**config.mk**
```make
export PLATFORM = ihp-sg13g2
export DESIGN_NAME = stopwatch_bcd
export DESIGN_NICKNAME = d
export VERILOG_FILES = /design/src/rtl/stopwatch_pkg.sv /design/src/rtl/bcd_digit_counter.sv /design/src/rtl/stopwatch_bcd.sv
export SDC_FILE = /design/constraint.sdc
export NUM_CORES = 1
export LEC_CHECK = 0
export BUFFER_PORTS_ARGS = -buffer_cell sg13g2_buf_2
export CAP_MARGIN = 20
export CELL_PAD_IN_SITES_DETAIL_PLACEMENT = 1
export CELL_PAD_IN_SITES_GLOBAL_PLACEMENT = 1
export CORE_ASPECT_RATIO = 0.8
export CORE_UTILIZATION = 50
export CTS_CLUSTER_DIAMETER = 120
export DETAILED_ROUTE_END_ITERATION = 12
export GPL_ROUTABILITY_DRIVEN = 0
export HOLD_SLACK_MARGIN = 0.02
export PLACE_DENSITY = 0.84
export SLEW_MARGIN = 20
export SYNTH_ARGS = -nofsm -noshare
export SYNTH_HDL_FRONTEND = slang
export SYNTH_SLANG_ARGS = --single-unit
```
**constraint.sdc**
```tcl
create_clock -name clk_in -period 2.9 [get_ports clk_in]
set_input_delay 0.435 -clock clk_in [delete_from_list [all_inputs] [get_ports clk_in]]
set_output_delay 0.435 -clock clk_in [all_outputs]
set_load 0.01 [all_outputs]
```
**src/rtl/stopwatch_pkg.sv**
```systemverilog
// stopwatch_pkg: shared types and constants for the BCD stopwatch
package stopwatch_pkg;
  typedef enum logic [1:0] {IDLE = 2'd0, RUN = 2'd1, PAUSE = 2'd2} state_t;
  localparam int BCD_W = 4;
  localparam int MOD_DEC = 10;
  localparam int MOD_SEX = 6;
  localparam int DISP_W = 24;
  localparam int OFF_CS_O = 0;
  localparam int OFF_CS_T = 4;
  localparam int OFF_SEC_O = 8;
  localparam int OFF_SEC_T = 12;
  localparam int OFF_MIN_O = 16;
  localparam int OFF_MIN_T = 20;
endpackage

```
**src/rtl/bcd_digit_counter.sv**
```systemverilog
// bcd_digit_counter: single BCD digit counting modulo MOD with combinational carry out
module bcd_digit_counter
  import stopwatch_pkg::*;
#(
  parameter int MOD = 10
) (
  input  logic             clk_in,
  input  logic             rst,
  input  logic             clr,
  input  logic             carry_in,
  output logic [BCD_W-1:0] digit,
  output logic             carry_out
);
  logic [BCD_W-1:0] r_digit;
  logic             w_at_max;
  assign w_at_max = r_digit == BCD_W'(MOD - 1);
  assign carry_out = carry_in & w_at_max;
  assign digit = r_digit;
  always_ff @(posedge clk_in) begin
    if (rst || clr) r_digit <= '0;
    else if (carry_in) r_digit <= w_at_max ? '0 : r_digit + 1'b1;
  end
endmodule

```
**src/rtl/stopwatch_bcd.sv**
```systemverilog
// stopwatch_bcd: mm:ss.cc BCD stopwatch with start/stop, lap freeze and rollover pulse
module stopwatch_bcd
  import stopwatch_pkg::*;
#(
  parameter int TICK_IS_LEVEL = 1,
  parameter int MINUTE_LIMIT = 60
) (
  input  logic              clk_in,
  input  logic              rst,
  input  logic              tick_in,
  input  logic              btn_start_stop,
  input  logic              btn_lap_reset,
  output logic [DISP_W-1:0] disp_bcd,
  output logic              running,
  output logic              lap_active,
  output logic              wrap
);
  localparam logic [BCD_W-1:0] MIN_MAX_T = BCD_W'((MINUTE_LIMIT - 1) / 10);
  localparam logic [BCD_W-1:0] MIN_MAX_O = BCD_W'((MINUTE_LIMIT - 1) % 10);
  state_t              r_state;
  state_t              w_state_next;
  logic                r_tick_prev;
  logic                w_tick, w_inc, w_clr, w_lap_toggle;
  logic [BCD_W-1:0]    w_cs_o, w_cs_t, w_sec_o, w_sec_t;
  logic                w_c0, w_c1, w_c2, w_c3;
  logic [BCD_W-1:0]    r_min_t, r_min_o;
  logic                w_min_max;
  logic                r_wrap;
  logic [DISP_W-1:0]   r_lap, r_disp, w_count, w_disp;
  logic                r_lap_active, r_lap_pending;
  assign w_tick = (TICK_IS_LEVEL != 0) ? (tick_in & ~r_tick_prev) : tick_in;
  assign w_inc = w_tick & (r_state == RUN);
  assign w_clr = (r_state == PAUSE) & btn_lap_reset & ~btn_start_stop;
  assign w_lap_toggle = (r_state == RUN) & btn_lap_reset & ~btn_start_stop;
  assign w_state_next = btn_start_stop ? ((r_state == RUN) ? PAUSE : RUN) : (w_clr ? IDLE : r_state);
  always_ff @(posedge clk_in) begin
    if (rst) begin
      r_state <= IDLE;
      r_tick_prev <= 1'b1;
    end else begin
      r_state <= w_state_next;
      r_tick_prev <= tick_in;
    end
  end
  bcd_digit_counter #(.MOD(MOD_DEC)) u_cs_o (.clk_in(clk_in), .rst(rst), .clr(w_clr), .carry_in(w_inc), .digit(w_cs_o), .carry_out(w_c0));
  bcd_digit_counter #(.MOD(MOD_DEC)) u_cs_t (.clk_in(clk_in), .rst(rst), .clr(w_clr), .carry_in(w_c0), .digit(w_cs_t), .carry_out(w_c1));
  bcd_digit_counter #(.MOD(MOD_DEC)) u_sec_o (.clk_in(clk_in), .rst(rst), .clr(w_clr), .carry_in(w_c1), .digit(w_sec_o), .carry_out(w_c2));
  bcd_digit_counter #(.MOD(MOD_SEX)) u_sec_t (.clk_in(clk_in), .rst(rst), .clr(w_clr), .carry_in(w_c2), .digit(w_sec_t), .carry_out(w_c3));
  // minutes compare against the full two-digit limit so non-decade limits wrap correctly
  assign w_min_max = (r_min_t == MIN_MAX_T) && (r_min_o == MIN_MAX_O);
  always_ff @(posedge clk_in) begin
    if (rst || w_clr) begin
      r_min_t <= '0;
      r_min_o <= '0;
    end else if (w_c3) begin
      r_min_o <= (w_min_max || r_min_o == 4'd9) ? '0 : r_min_o + 1'b1;
      r_min_t <= w_min_max ? '0 : ((r_min_o == 4'd9) ? r_min_t + 1'b1 : r_min_t);
    end
  end
  always_ff @(posedge clk_in) begin
    if (rst) r_wrap <= 1'b0;
    else r_wrap <= w_c3 & w_min_max;
  end
  assign w_count = {r_min_t, r_min_o, w_sec_t, w_sec_o, w_cs_t, w_cs_o};
  // the lap value is the post-increment count, so it is captured one cycle after the press
  always_ff @(posedge clk_in) begin
    if (rst || w_clr) begin
      r_lap <= '0;
      r_lap_active <= 1'b0;
      r_lap_pending <= 1'b0;
    end else begin
      if (w_lap_toggle) r_lap_active <= ~r_lap_active;
      r_lap_pending <= w_lap_toggle & ~r_lap_active;
      if (r_lap_pending) r_lap <= w_count;
    end
  end
  assign w_disp = (r_lap_active && !r_lap_pending) ? r_lap : w_count;
  always_ff @(posedge clk_in) begin
    if (rst) r_disp <= '0;
    else r_disp <= w_disp;
  end
  assign disp_bcd = r_disp;
  assign running = r_state == RUN;
  assign lap_active = r_lap_active;
  assign wrap = r_wrap;
endmodule

```
; ---- Yosys cells after proc, flatten, opt, wreduce, memory -nomap -nowiden
; Index checks and enable logic that the tools add are counted.
[totals]
ff_bits = 78
latch_bits = 0
mem_bits_rw = 0
mem_bits_ro = 0
inputBits = 5
output_inout_bits = 27
word_cells = 61
n_memories = 0
[classes]
add_sub_neg = 6
n_mul = 0
div_mod_pow = 0
order_cmp = 0
n_eq_ne = 8
n_shift = 0
muxes = 11
bitwise_logic = 15
n_reduce_logical = 8
[ops]
columns = operator, count
row1 = $mux 4, 7
row2 = $add 4x1->4 const B, 6
row3 = $mux 24, 1
row4 = $eq 4x4->1 const B, 4
row5 = $and 1x1->1, 12
row6 = $eq 4x3->1 const B, 2
row7 = $mux 2, 3
row8 = $reduce_bool 2->1, 2
row9 = $not 1->1, 3
row10 = $eq 2x1->1 const B, 1
row11 = $eq 2x2->1 const B, 1
row12 = $logic_and 1x1->1, 2
row13 = $logic_or 1x1->1, 2
row14 = $reduce_and 2->1, 1
row15 = $logic_not 1->1, 1

; ---- Longest topological paths before layout
; Gate-level depths: netlist of the first run.
[depth]
ltp_word = 8
mapped_depth = 7
mapped_depth_nobuf = 5

; ---- Hierarchy
; A second synthesis of the first run with hierarchy kept.
[hier_totals]
cells_unflattened = 371
hier_area_um2 = 6524.4
[modules_own_cells]
columns = mod, instances, cells_per_inst, area_each_um2, seq_area_each_um2
row1 = stopwatch_bcd, 1, 284, 4987.7, 3037.3
row2 = bcd_digit_counter (u_cs_o ...), 3, 23, 386.4, 196.0
row3 = bcd_digit_counter (u_sec_t), 1, 18, 377.4, 196.0

; ---- Worst setup path before layout of the first run
; Ideal clock, no wire load.
[synth_timing]
path_type = input to register
start = input btn_lap_reset
end = register r_lap[0]
setup_time_ns = 0.124
arrival_ns = 1.133
required_time_ns = 2.776
setup_slack_ns = 1.644
stages = 6
path_buffers = 3
cell_sequence = nor2b_1 > a21o_1 > buf_1 > buf_1 > buf_1 > nor2_1
[synth_between]
elab_chain_len = 3
[synth_rtl]
columns = item, line
row1 = "start, declared", stopwatch_bcd.sv:12  ; input logic btn_lap_reset,
row2 = $and 1x1->1 (2 in series), stopwatch_bcd.sv:33  ; assign w_clr = (r_state == PAUSE) & btn_lap_reset & ~btn_start_stop;
row3 = $logic_or 1x1->1, stopwatch_bcd.sv:67  ; if (rst || w_clr) begin
row4 = "end signal, assigned", stopwatch_bcd.sv:74  ; if (r_lap_pending) r_lap <= w_count;
row5 = "end, declared", stopwatch_bcd.sv:29  ; logic [DISP_W-1:0] r_lap, r_disp, w_count, w_disp;
; Every way passes these cells.
; A chain may end at the register's enable or synchronous reset.

; ---- Worst setup path in the final report of the first run
[layout_timing]
start = register r_state[0]
end = register r_min_t[0]
[layout_between]
elab_chain_len = 7
elab_cells_between_ends = 11
cone_classes = 2 x eq/ne / 7 x bitwise / 2 x reduce/logical
[layout_rtl]
columns = item, line
row1 = "start, declared", stopwatch_bcd.sv:20  ; state_t r_state;
row2 = "start signal, assigned", stopwatch_bcd.sv:41  ; r_state <= w_state_next;
row3 = $eq 2x1->1, stopwatch_bcd.sv:32  ; assign w_inc = w_tick & (r_state == RUN);
row4 = $and 1x1->1, stopwatch_bcd.sv:32
row5 = $and 1x1->1 (4 in series), bcd_digit_counter.sv:17  ; assign carry_out = carry_in & w_at_max;
row6 = $reduce_and 2->1 (no source line), --
row7 = "end signal, assigned", stopwatch_bcd.sv:57  ; r_min_t <= w_min_max ? '0 : ((r_min_o == 4'd9) ? r_min_t + 1'b1 : r_min_t);
row8 = "end, declared", stopwatch_bcd.sv:26  ; logic [BCD_W-1:0] r_min_t, r_min_o;
; Several ways; a longest one is shown, not always the timed one.

==> results of run 1 <==
[critical path, stage by stage, from the launching register on]
cell	delay [ns]
dfrbpq_1	0.22
nor2b_2	0.17
nand4_1	0.36
buf_1	0.22
nor3_2	0.19
and3_1	0.17
mux2_1	0.16
[cells by family (layout without fill, tap and decap cells)]
family / count (synthesis) / in the layout
other cells: 1 / 78
buf+inv: 38 / 92
compound gates: 75 / 75
xor+xnor: 11 / 11
mux: 3 / 3
flops: 78 / 78
simple gates: 188 / 188
[path summary, 6_finish.rpt]
kind / start / endpoint / cells past startpoint
worst max-delay path: r_state[0]$_SDFFE_PP0P_ / r_min_t[0]$_SDFFE_PP0P_ / 6
worst min-delay path: r_lap[16]$_SDFFE_PP0P_ / disp_bcd[16]$_SDFF_PP0_ / 2
worst max register to register: r_state[0]$_SDFFE_PP0P_ / r_min_t[0]$_SDFFE_PP0P_ / 6
worst min register to register: r_lap[16]$_SDFFE_PP0P_ / disp_bcd[16]$_SDFF_PP0_ / 2
[layout by cell type (no fill, tap or decap), types with 6 or more instances in the layout]
master,n
nor2b_2,6
buf_2,31
buf_8,16
dfrbpq_1,78
inv_1,15
nor2b_1,32
nor4_1,9
buf_1,29
a21oi_1,62
o21ai_1,10
nand2_1,61
nand4_1,6
tiehi,78
xnor2_1,7
nor2_1,51
[layer usage]
layer	vias up	track usage [%]	wire (µm)	part of all wire (%)
Metal5	-	0	0	0
Metal2	1298	19.1	6650	56
Metal1	1552	-	-	-
Metal4	0	0.0396	117	0.99
Metal3	29	11.7	5050	43
[power groups by stage]
| stage | clock [W] | combinational, W | sequential [W] |
|---|---|---|---|
| 2_1_floorplan | 0 | 0.0000326 | 0.00148 |
| 3_3_place_gp | 0 | 0.0000471 | 0.00148 |
| 3_5_place_dp | 0 | 0.0000483 | 0.00148 |
| 4_1_cts | 0.000713 | 0.0000486 | 0.00146 |
| 5_1_grt | 0.000759 | 0.0000582 | 0.00146 |
| 6_report | 0.000697 | 0.0000504 | 0.00146 |
[metrics by stage]
| stage | setup slack, ns | cell area [µm²] | total power (W) | hold WS, ns |
|---|---|---|---|---|
| final | 1.29 | 7850 | 0.00221 | 0.290 |
| after detailed placement | 1.17 | 7450 | 0.00152 | 0.283 |
| after global placement | 1.27 | 7450 | 0.00152 | 0.276 |
| after CTS | 1.25 | 7850 | 0.00222 | 0.279 |
| after global routing | 1.14 | 7850 | 0.00228 | 0.270 |
| after floorplan | 1.64 | 7190 | 0.00151 | 0.271 |
[cell type report]
class / count / area (µm²)
Fill cell: 839 / 4740
Sequential cell: 78 / 3820
Multi-Input combinational cell: 277 / 2500
Tie cell: 78 / 566
Timing Repair Buffer: 60 / 492
Clock buffer: 17 / 392
Inverter: 13 / 70.8
Clock inverter: 2 / 10.9
[registers in the layout, summed over array words and instances (netlist names)]
name	count
disp_bcd	24
lap_active	1
r_lap	24
r_lap_pending	1
r_min_o	4
r_min_t	4
r_state	2
r_tick_prev	1
u_cs_o.digit	4
u_cs_t.digit	4
u_sec_o.digit	4
u_sec_t.digit	4
wrap	1
==> results.ini, run 1 <==
[timing]
period_needed_ns = 1.61
hold_viol = 0
final-max-slew-violation-count = 0
slew_headroom_pct = 85.3
finalSetupViolCount = 0
finClkSkew_ns = 0.00615
finalSetupTns_ns = 0
rsz0062_at_grt = no
finalCritPeriodShare_pct = 55.5
worst_pin_slew_ns = 0.368
timing.fmax_mhz = 622
drv_fanout = 1

[yosys]
synth_commonest_cells = dfrbpq_1, a21oi_1, nand2_1
synthSimpleGateAreaFrac_pct = 24.0
synthTopCellsByArea = dfrbpq_1, a21oi_1, nand2_1, nor2_1, nor2b_1
synth_comb_area_leader = simple AND/OR/NAND/NOR gates
yosys_warnings = 1
synth_most_common_cell = dfrbpq_1
syn_inst = 394
synth_xor_area_share_pct = 2.41
synth-seq-cells = 78
synth_top_cell_area_share_pct = 57.7
yosys.area.top_type = dfrbpq_1
muxShareOfSynthArea_pct = 0.821
synth_compound_area_share_pct = 10.4
seq_area_frac_synth_pct = 57.7
synthFlopType = dfrbpq_1
syn_area_per_cell_um2 = 16.8
syn_area_um2 = 6630
netlist-cell-type-count = 31

[cells_and_area]
utilization_pct = 62.3
n_antenna_cell = 0
finalNetCount = 530
final_layout_size_suffix_gt1_share_pct = 10.7
synthToLayoutAreaGrowth_pct = 18.5
fin_cells = 525

[routing]
drc_errors = 0
drt-initial-drc-count = 131
num_vias = 2879
drt_first_pass_iters = 4
ant_nets = 0
totalWireLength_um = 11800
wl_per_cell_um = 22.5
routed_via_density = 5.48

[pwr]
ir_drop_mv = 2.10
p_comb_share_pct = 2.3
p_sw_share_pct = 14.6
power_switching_w = 0.000321
pwr_density_cell_nw_per_um2 = 281
cellLeakagePower_nw = 273
clkPwrFrac_pct = 31.6
power_frac_seq_pct = 66.1
intPower_w = 0.00189

[setup_path]
start_kind = flop
reg2reg_setup_slack_ns = 1.29
crit_type = flop to flop
cp.required_ns = 3.11
critPathArrivalTime_ns = 1.82
cp_max_fo = 7
endpoint_kind = flop

[placement]
dp.cells = 506
dp_hpwl_um = 8860
io_buffers = 31

[outcome]
status = finished with violations
violations = max-fanout violations

[global_route]
grt-ovfl-total = 0
grt_pass1_wl_um = 19600
grt_pass1_vias = 3124
grt_usage_pct = 7.53
antenna_found_initial = 0
grt_max_degree = 17

[cts]
clock_latency_ns = 0.33
ctsHoldBuffers = 0
htree_levels = 4
post_cts_resize_count = 0
clockBufferDepth = 2
cts_setup_buffers = 0
cts_root_buf = buf_4
clkTransAtPathRegs_ns = 0.03
cts_tree = built
cts_made_buffers = 17
clkSinkCount = 78

[floorplanning]
die_y_um = 138
die_w_um = 164
initial_utilization_pct = 52.6
ios = 32
rows = 26
nWellTaps = 0
dieArea_um2 = 22600
coreArea_um2 = 12600

[flow_run]
maxCapViolCount = 0

[worst_hold_path]
hp-class = flop to flop

No activity file was read; power rests on OpenSTA's default activity.
==> run 2, diff against run 1 <==
--- a/config.mk
+++ b/config.mk
@@ -10,12 +10,12 @@
 export CELL_PAD_IN_SITES_DETAIL_PLACEMENT = 1
 export CELL_PAD_IN_SITES_GLOBAL_PLACEMENT = 1
 export CORE_ASPECT_RATIO = 0.8
-export CORE_UTILIZATION = 50
+export CORE_UTILIZATION = 43
 export CTS_CLUSTER_DIAMETER = 120
 export DETAILED_ROUTE_END_ITERATION = 12
 export GPL_ROUTABILITY_DRIVEN = 0
 export HOLD_SLACK_MARGIN = 0.02
-export PLACE_DENSITY = 0.84
+export PLACE_DENSITY = 0.77
 export SLEW_MARGIN = 20
 export SYNTH_ARGS = -nofsm -noshare
 export SYNTH_HDL_FRONTEND = slang
==> constraint.sdc (replaced) <==
create_clock -name clk_in -period 1.4 [get_ports clk_in]
set_input_delay 0.21 -clock clk_in [delete_from_list [all_inputs] [get_ports clk_in]]
set_output_delay 0.21 -clock clk_in [all_outputs]
set_load 0.01 [all_outputs]
==> results.ini, run 2 (synthesized netlist as in run 1, its figures left out) <==
[outcome]
status = finished with violations
violations = max-fanout violations

[setup_path]
crit_chain = nor2b_2 -> nand4_1 -> buf_2 -> buf_1 -> nor3_2 -> and3_1 -> mux2_1
crit_type = flop to flop
start_kind = flop
crit_buf_inv = 2  ; +1
r2r_start = r_state[0]$_SDFFE_PP0P_
worst_path_dominant_cell_family = simple AND/OR/NAND/NOR gates
endpoint_kind = flop
crit_start = r_state[0]$_SDFFE_PP0P_
cpMaxStageDelayCell = dfrbpq_1
critPathArrivalTime_ns = 1.52  ; -0.30 ns
max_stage_delay_ns = 0.22  ; -0.14 ns
cp.required_ns = 1.61  ; -1.50 ns
cp_max_fo = 6  ; -1

[pwr]
clkPwrFrac_pct = 31.6  ; about the same
p_comb_share_pct = 2.4  ; about the same
pwr_density_cell_nw_per_um2 = 574  ; +100%
p_sw_share_pct = 14.7  ; +0.19 points
power_switching_w = 0.000677  ; +110%
cellLeakagePower_nw = 424  ; +55%
intPower_w = 0.00391  ; +110%
ir_drop_mv = 9.72  ; +360%
power_frac_seq_pct = 65.9  ; -0.2 points

[placement]
io_buffers = 31  ; unchanged
dpl_cell_area_um2 = 7540  ; +1.2%
dp_hpwl_um = 8820  ; -0.45%

[floorplanning]
dieArea_um2 = 25400  ; +12%
rows = 29  ; +12%
die_w_um = 174  ; +6.2%
initial_utilization_pct = 43.7  ; -8.9 points
coreArea_um2 = 15200  ; +20%
nWellTaps = 0  ; unchanged
die_y_um = 146  ; +5.8%
ios = 32  ; unchanged

[timing]
finClkSkew_ns = 0.00419  ; -0.00195 ns
final-max-slew-violation-count = 0  ; unchanged
period_needed_ns = 1.31  ; -0.303 ns
timing.fmax_mhz = 766  ; +23%
worst_pin_slew_ns = 0.470  ; +0.103 ns
drv_fanout = 1  ; unchanged
hold_viol = 0  ; unchanged
slew_headroom_pct = 81.2  ; -4.1 points
finalCritPeriodShare_pct = 93.2  ; +38 points
finalSetupViolCount = 0  ; unchanged
timing.hold.ws_ns = 0.0860  ; -0.204 ns

[cells_and_area]
synthToLayoutAreaGrowth_pct = 20.8
n_antenna_cell = 0  ; unchanged
final_cell_mix = tiehi, dfrbpq_1, a21oi_1, nand2_1, nor2_1
finalNetCount = 547  ; +3.2%
final_layout_size_suffix_gt1_share_pct = 11.8  ; +1.1 points
stdcell_area_um2 = 8000  ; +1.9%
utilization_pct = 52.8  ; -9.5 points
layout_commonest_cell = tiehi

[worst_hold_path]
worstHoldStart = tick_in
hp-class = primary input to flop

[cts]
htree_levels = 4  ; unchanged
clockBufferDepth = 2  ; unchanged
clock_latency_ns = 0.33  ; about the same
clkTransAtPathRegs_ns = 0.03  ; about the same
cts_made_buffers = 17  ; unchanged
cts_tree = built
clkSinkCount = 78  ; unchanged
cts_root_buf = buf_4

[global_route]
grt_max_degree = 17  ; unchanged
antenna_found_initial = 0  ; unchanged
grt_usage_pct = 6.88  ; -0.65 points
grt-ovfl-total = 0  ; unchanged
grt_pass1_vias = 3114  ; -0.32%
grt_pass1_wl_um = 20100  ; +2.6%

[routing]
totalWireLength_um = 12200  ; +2.9%
wl_per_cell_um = 22.4  ; -0.34%
num_vias = 2949  ; +2.4%
routed_via_density = 5.44  ; -0.78%
ant_nets = 0  ; unchanged
drt_first_pass_iters = 4  ; unchanged
drt-initial-drc-count = 149  ; +14%
drc_errors = 0  ; unchanged

[flow_run]
maxCapViolCount = 0  ; unchanged

## run 2: cell types whose count changed in the layout (fill, tap and decap cells not counted)
| cell | before | now |
|---|---|---|
| buf_1 | 29 | 39 |
| buf_2 | 31 | 37 |
| buf_8 | 16 | 17 |
| dfrbpq_1 | 78 | 77 |
| dfrbpq_2 | 0 | 1 |
## run 2: stage by stage
stage          std cells  TNS [ns]  power [W]  setup slack (ns)
2_1_floorplan        471         0    0.00312             0.234
3_3_place_gp         515         0    0.00316             0.127
3_5_place_dp         515         0    0.00317            0.0639
4_1_cts              534         0    0.00462            0.0424
5_1_grt              542   -0.0235    0.00474           -0.0118
6_report             542         0    0.00459            0.0949
## run 2: power by group through the flow
stage,Clock (W),Combinational [W],Sequential (W)
finish,0.00145,0.000112,0.00303
CTS,0.00148,0.000110,0.00302
detailed placement,0,0.000109,0.00306
global route,0.00159,0.000129,0.00302
global placement,0,0.000107,0.00306
floorplan,0,0.0000676,0.00306
## run 2: final timing paths
path | end | slack, ns | cells past startpoint
worst min register to register | disp_bcd[23]$_SDFF_PP0_ | 0.30 | 2
worst max register to register | r_min_t[0]$_SDFFE_PP0P_ | 0.09 | 7
worst max-delay path | r_min_t[0]$_SDFFE_PP0P_ | 0.09 | 7
worst min-delay path | r_tick_prev$_SDFF_PP1_ | 0.09 | 2
## run 2: routing by layer
metal | GRT usage (%) | wire length (µm) | vias to the layer above
Metal5 | 0 | 0 | -
Metal1 | - | - | 1584
Metal3 | 10.6 | 5310 | 48
Metal4 | 0.0721 | 240 | 0
Metal2 | 17.8 | 6620 | 1317
## run 2: final cells by class
| type | instances | area (µm²) |
|---|---|---|
| flip-flops and latches | 78 | 3820 |
| inverters | 13 | 70.8 |
| multi-input cells | 277 | 2500 |
| tie cells | 78 | 566 |
| clock inverters | 2 | 10.9 |
| repair buffers | 77 | 642 |
| fillers | 1051 | 7150 |
| clock buffers | 17 | 392 |
## run 2: repair_timing
item,CTS,global route
setup buffers,0,8
endpoints found under the hold margin,0,0
setup endpoints to repair,0,7
resized for setup,0,2
hold buffers,0,0
==> run 3, diff against run 2 <==
--- a/config.mk
+++ b/config.mk
@@ -7,16 +7,15 @@
 export LEC_CHECK = 0
 export BUFFER_PORTS_ARGS = -buffer_cell sg13g2_buf_2
 export CAP_MARGIN = 20
-export CELL_PAD_IN_SITES_DETAIL_PLACEMENT = 1
-export CELL_PAD_IN_SITES_GLOBAL_PLACEMENT = 1
 export CORE_ASPECT_RATIO = 0.8
-export CORE_UTILIZATION = 43
+export CORE_UTILIZATION = 50
 export CTS_CLUSTER_DIAMETER = 120
 export DETAILED_ROUTE_END_ITERATION = 12
 export GPL_ROUTABILITY_DRIVEN = 0
 export HOLD_SLACK_MARGIN = 0.02
-export PLACE_DENSITY = 0.77
+export PLACE_DENSITY = 0.73
 export SLEW_MARGIN = 20
 export SYNTH_ARGS = -nofsm -noshare
 export SYNTH_HDL_FRONTEND = slang
 export SYNTH_SLANG_ARGS = --single-unit
+export TNS_END_PERCENT = 10
==> results.ini, run 3 (synthesized netlist as in run 1, its figures left out) <==
[cts]
htree_levels = 4  ; unchanged
clkTransAtPathRegs_ns = 0.03  ; about the same
cts_made_buffers = 17  ; unchanged
cts_root_buf = buf_4
cts_tree = built
clockBufferDepth = 2  ; unchanged
clkSinkCount = 78  ; unchanged
clock_latency_ns = 0.34  ; about the same

[global_route]
antenna_found_initial = 0  ; unchanged
grt_usage_pct = 6.68  ; -0.20 points
grt-ovfl-total = 0  ; unchanged
grt_pass1_vias = 2990  ; -4.0%
grt_pass1_wl_um = 17600  ; -12%
grt_max_degree = 17  ; unchanged

[routing]
totalWireLength_um = 10600  ; -13%
drt-initial-drc-count = 147  ; -1.3%
drc_errors = 0  ; unchanged
wl_per_cell_um = 19.8  ; -12%
routed_via_density = 5.34  ; -1.8%
num_vias = 2864  ; -2.9%
drt_first_pass_iters = 4  ; unchanged
ant_nets = 0  ; unchanged

[setup_path]
start_kind = flop
endpoint_kind = flop
crit_type = flop to flop
critPathArrivalTime_ns = 1.53  ; about the same
r2r_start = u_cs_t.digit[3]$_SDFFE_PP0P_
cp_max_fo = 6  ; unchanged
crit_start = u_cs_t.digit[3]$_SDFFE_PP0P_
cp.required_ns = 1.62  ; about the same

[floorplanning]
die_w_um = 164  ; -5.8%
nWellTaps = 0  ; unchanged
initial_utilization_pct = 52.6  ; +8.9 points
die_y_um = 138  ; -5.5%
coreArea_um2 = 12600  ; -17%
ios = 32  ; unchanged
rows = 26  ; -10%
dieArea_um2 = 22600  ; -11%

[pwr]
cellLeakagePower_nw = 322  ; -24%
p_sw_share_pct = 14.3  ; -0.41 points
power_switching_w = 0.000655  ; -3.2%
p_comb_share_pct = 2.4  ; about the same
power_frac_seq_pct = 66.2  ; +0.3 points
pwr_density_cell_nw_per_um2 = 573  ; -0.14%
ir_drop_mv = 4.99  ; -49%
clkPwrFrac_pct = 31.4  ; -0.2 points
intPower_w = 0.00391  ; about the same

[timing]
hold_viol = 0  ; unchanged
finalCritPeriodShare_pct = 93.6  ; +0.37 points
period_needed_ns = 1.31  ; +0.00521 ns
finalSetupTns_ns = 0  ; unchanged
timing.hold.ws_ns = 0.0495  ; -0.0365 ns
finalSetupViolCount = 0  ; unchanged
rsz0062_at_grt = no
final-max-slew-violation-count = 0  ; unchanged
worst_pin_slew_ns = 0.294  ; -0.176 ns
slew_headroom_pct = 88.3  ; +7.0 points
finClkSkew_ns = 0.00363  ; -0.000560 ns
drv_fanout = 1  ; unchanged
timing.fmax_mhz = 763  ; -0.40%

[flow_run]
maxCapViolCount = 0  ; unchanged

[cells_and_area]
final_layout_size_suffix_gt1_share_pct = 12.1  ; +0.32 points
finalNetCount = 541  ; -1.1%
synthToLayoutAreaGrowth_pct = 20.4
final_cell_mix = dfrbpq_1, tiehi, a21oi_1, nand2_1, nor2_1
fin_cells = 536  ; -1.1%
stdcell_area_um2 = 7980  ; -0.32%
n_antenna_cell = 0  ; unchanged

[worst_hold_path]
worstHoldStart = rst
hp-class = primary input to flop

[outcome]
violations = max-fanout violations
status = finished with violations

[placement]
dpl_cell_area_um2 = 7550  ; +0.17%
io_buffers = 31  ; unchanged
dp_hpwl_um = 8060  ; -8.6%
dp.cells = 515  ; unchanged

## run 3: cell types whose count changed in the layout (fill, tap and decap cells not counted)
cell	delta
buf_2	-1
dfrbpq_2	-1
dfrbpq_1	+1
buf_1	-8
buf_4	+3
## run 3: cell type report
class	count	area (µm²)
Clock buffer	17	392
Clock inverter	2	10.9
Fill cell	669	4620
Inverter	13	70.8
Multi-Input combinational cell	277	2500
Sequential cell	78	3820
Tie cell	78	566
Timing Repair Buffer	71	619
## run 3: final timing paths
kind / end / slack [ns] / cells after the start
min: disp_bcd[0]$_SDFF_PP0_ / 0.05 / 2
min reg2reg: disp_bcd[18]$_SDFF_PP0_ / 0.29 / 2
max: r_min_t[0]$_SDFFE_PP0P_ / 0.09 / 7
max reg2reg: r_min_t[0]$_SDFFE_PP0P_ / 0.09 / 7
## run 3: per-layer routing
metal / wire length [µm] / vias up / global-route usage [%] / part of all wire, %
Metal3: 4820 / 41 / 11.2 / 45
Metal4: 167 / 0 / 0.139 / 1.6
Metal5: 0 / - / 0 / 0
Metal2: 5630 / 1250 / 15.8 / 53
Metal1: - / 1573 / - / -
## run 3: critical path, stage by stage, from the launching register on
cell and delay, ns:
dfrbpq_1 0.25, nor2b_2 0.18, nand4_1 0.12, buf_4 0.12, buf_1 0.07, nor3_2 0.14
and3_1 0.17, mux2_1 0.15
## run 3: power groups by stage
stage / sequential [W] / clock (W) / combinational (W)
global route: 0.00302 / 0.00156 / 0.000124
finish: 0.00303 / 0.00143 / 0.000109
global placement: 0.00306 / 0 / 0.000104
CTS: 0.00303 / 0.00146 / 0.000106
detailed placement: 0.00306 / 0 / 0.000106
floorplan: 0.00306 / 0 / 0.0000676
## run 3: what timing repair did
item,in CTS,in global routing
resized for setup,0,1
pin swaps,1,1
endpoints found under the setup margin,5,4
hold buffers,0,0
setup buffers,2,0
gates cloned,0,0
## run 3: stage by stage
| step | worst slack [ns] | total power (W) | util [%] |
|---|---|---|---|
| after floorplan | 0.234 | 0.00312 | - |
| after global placement | 0.0702 | 0.00316 | 60.0 |
| after detailed placement | -0.0384 | 0.00316 | 60.0 |
| after CTS | 0.108 | 0.00459 | 63.3 |
| after global routing | 0.00880 | 0.00471 | 63.3 |
| final | 0.0897 | 0.00457 | 63.3 |
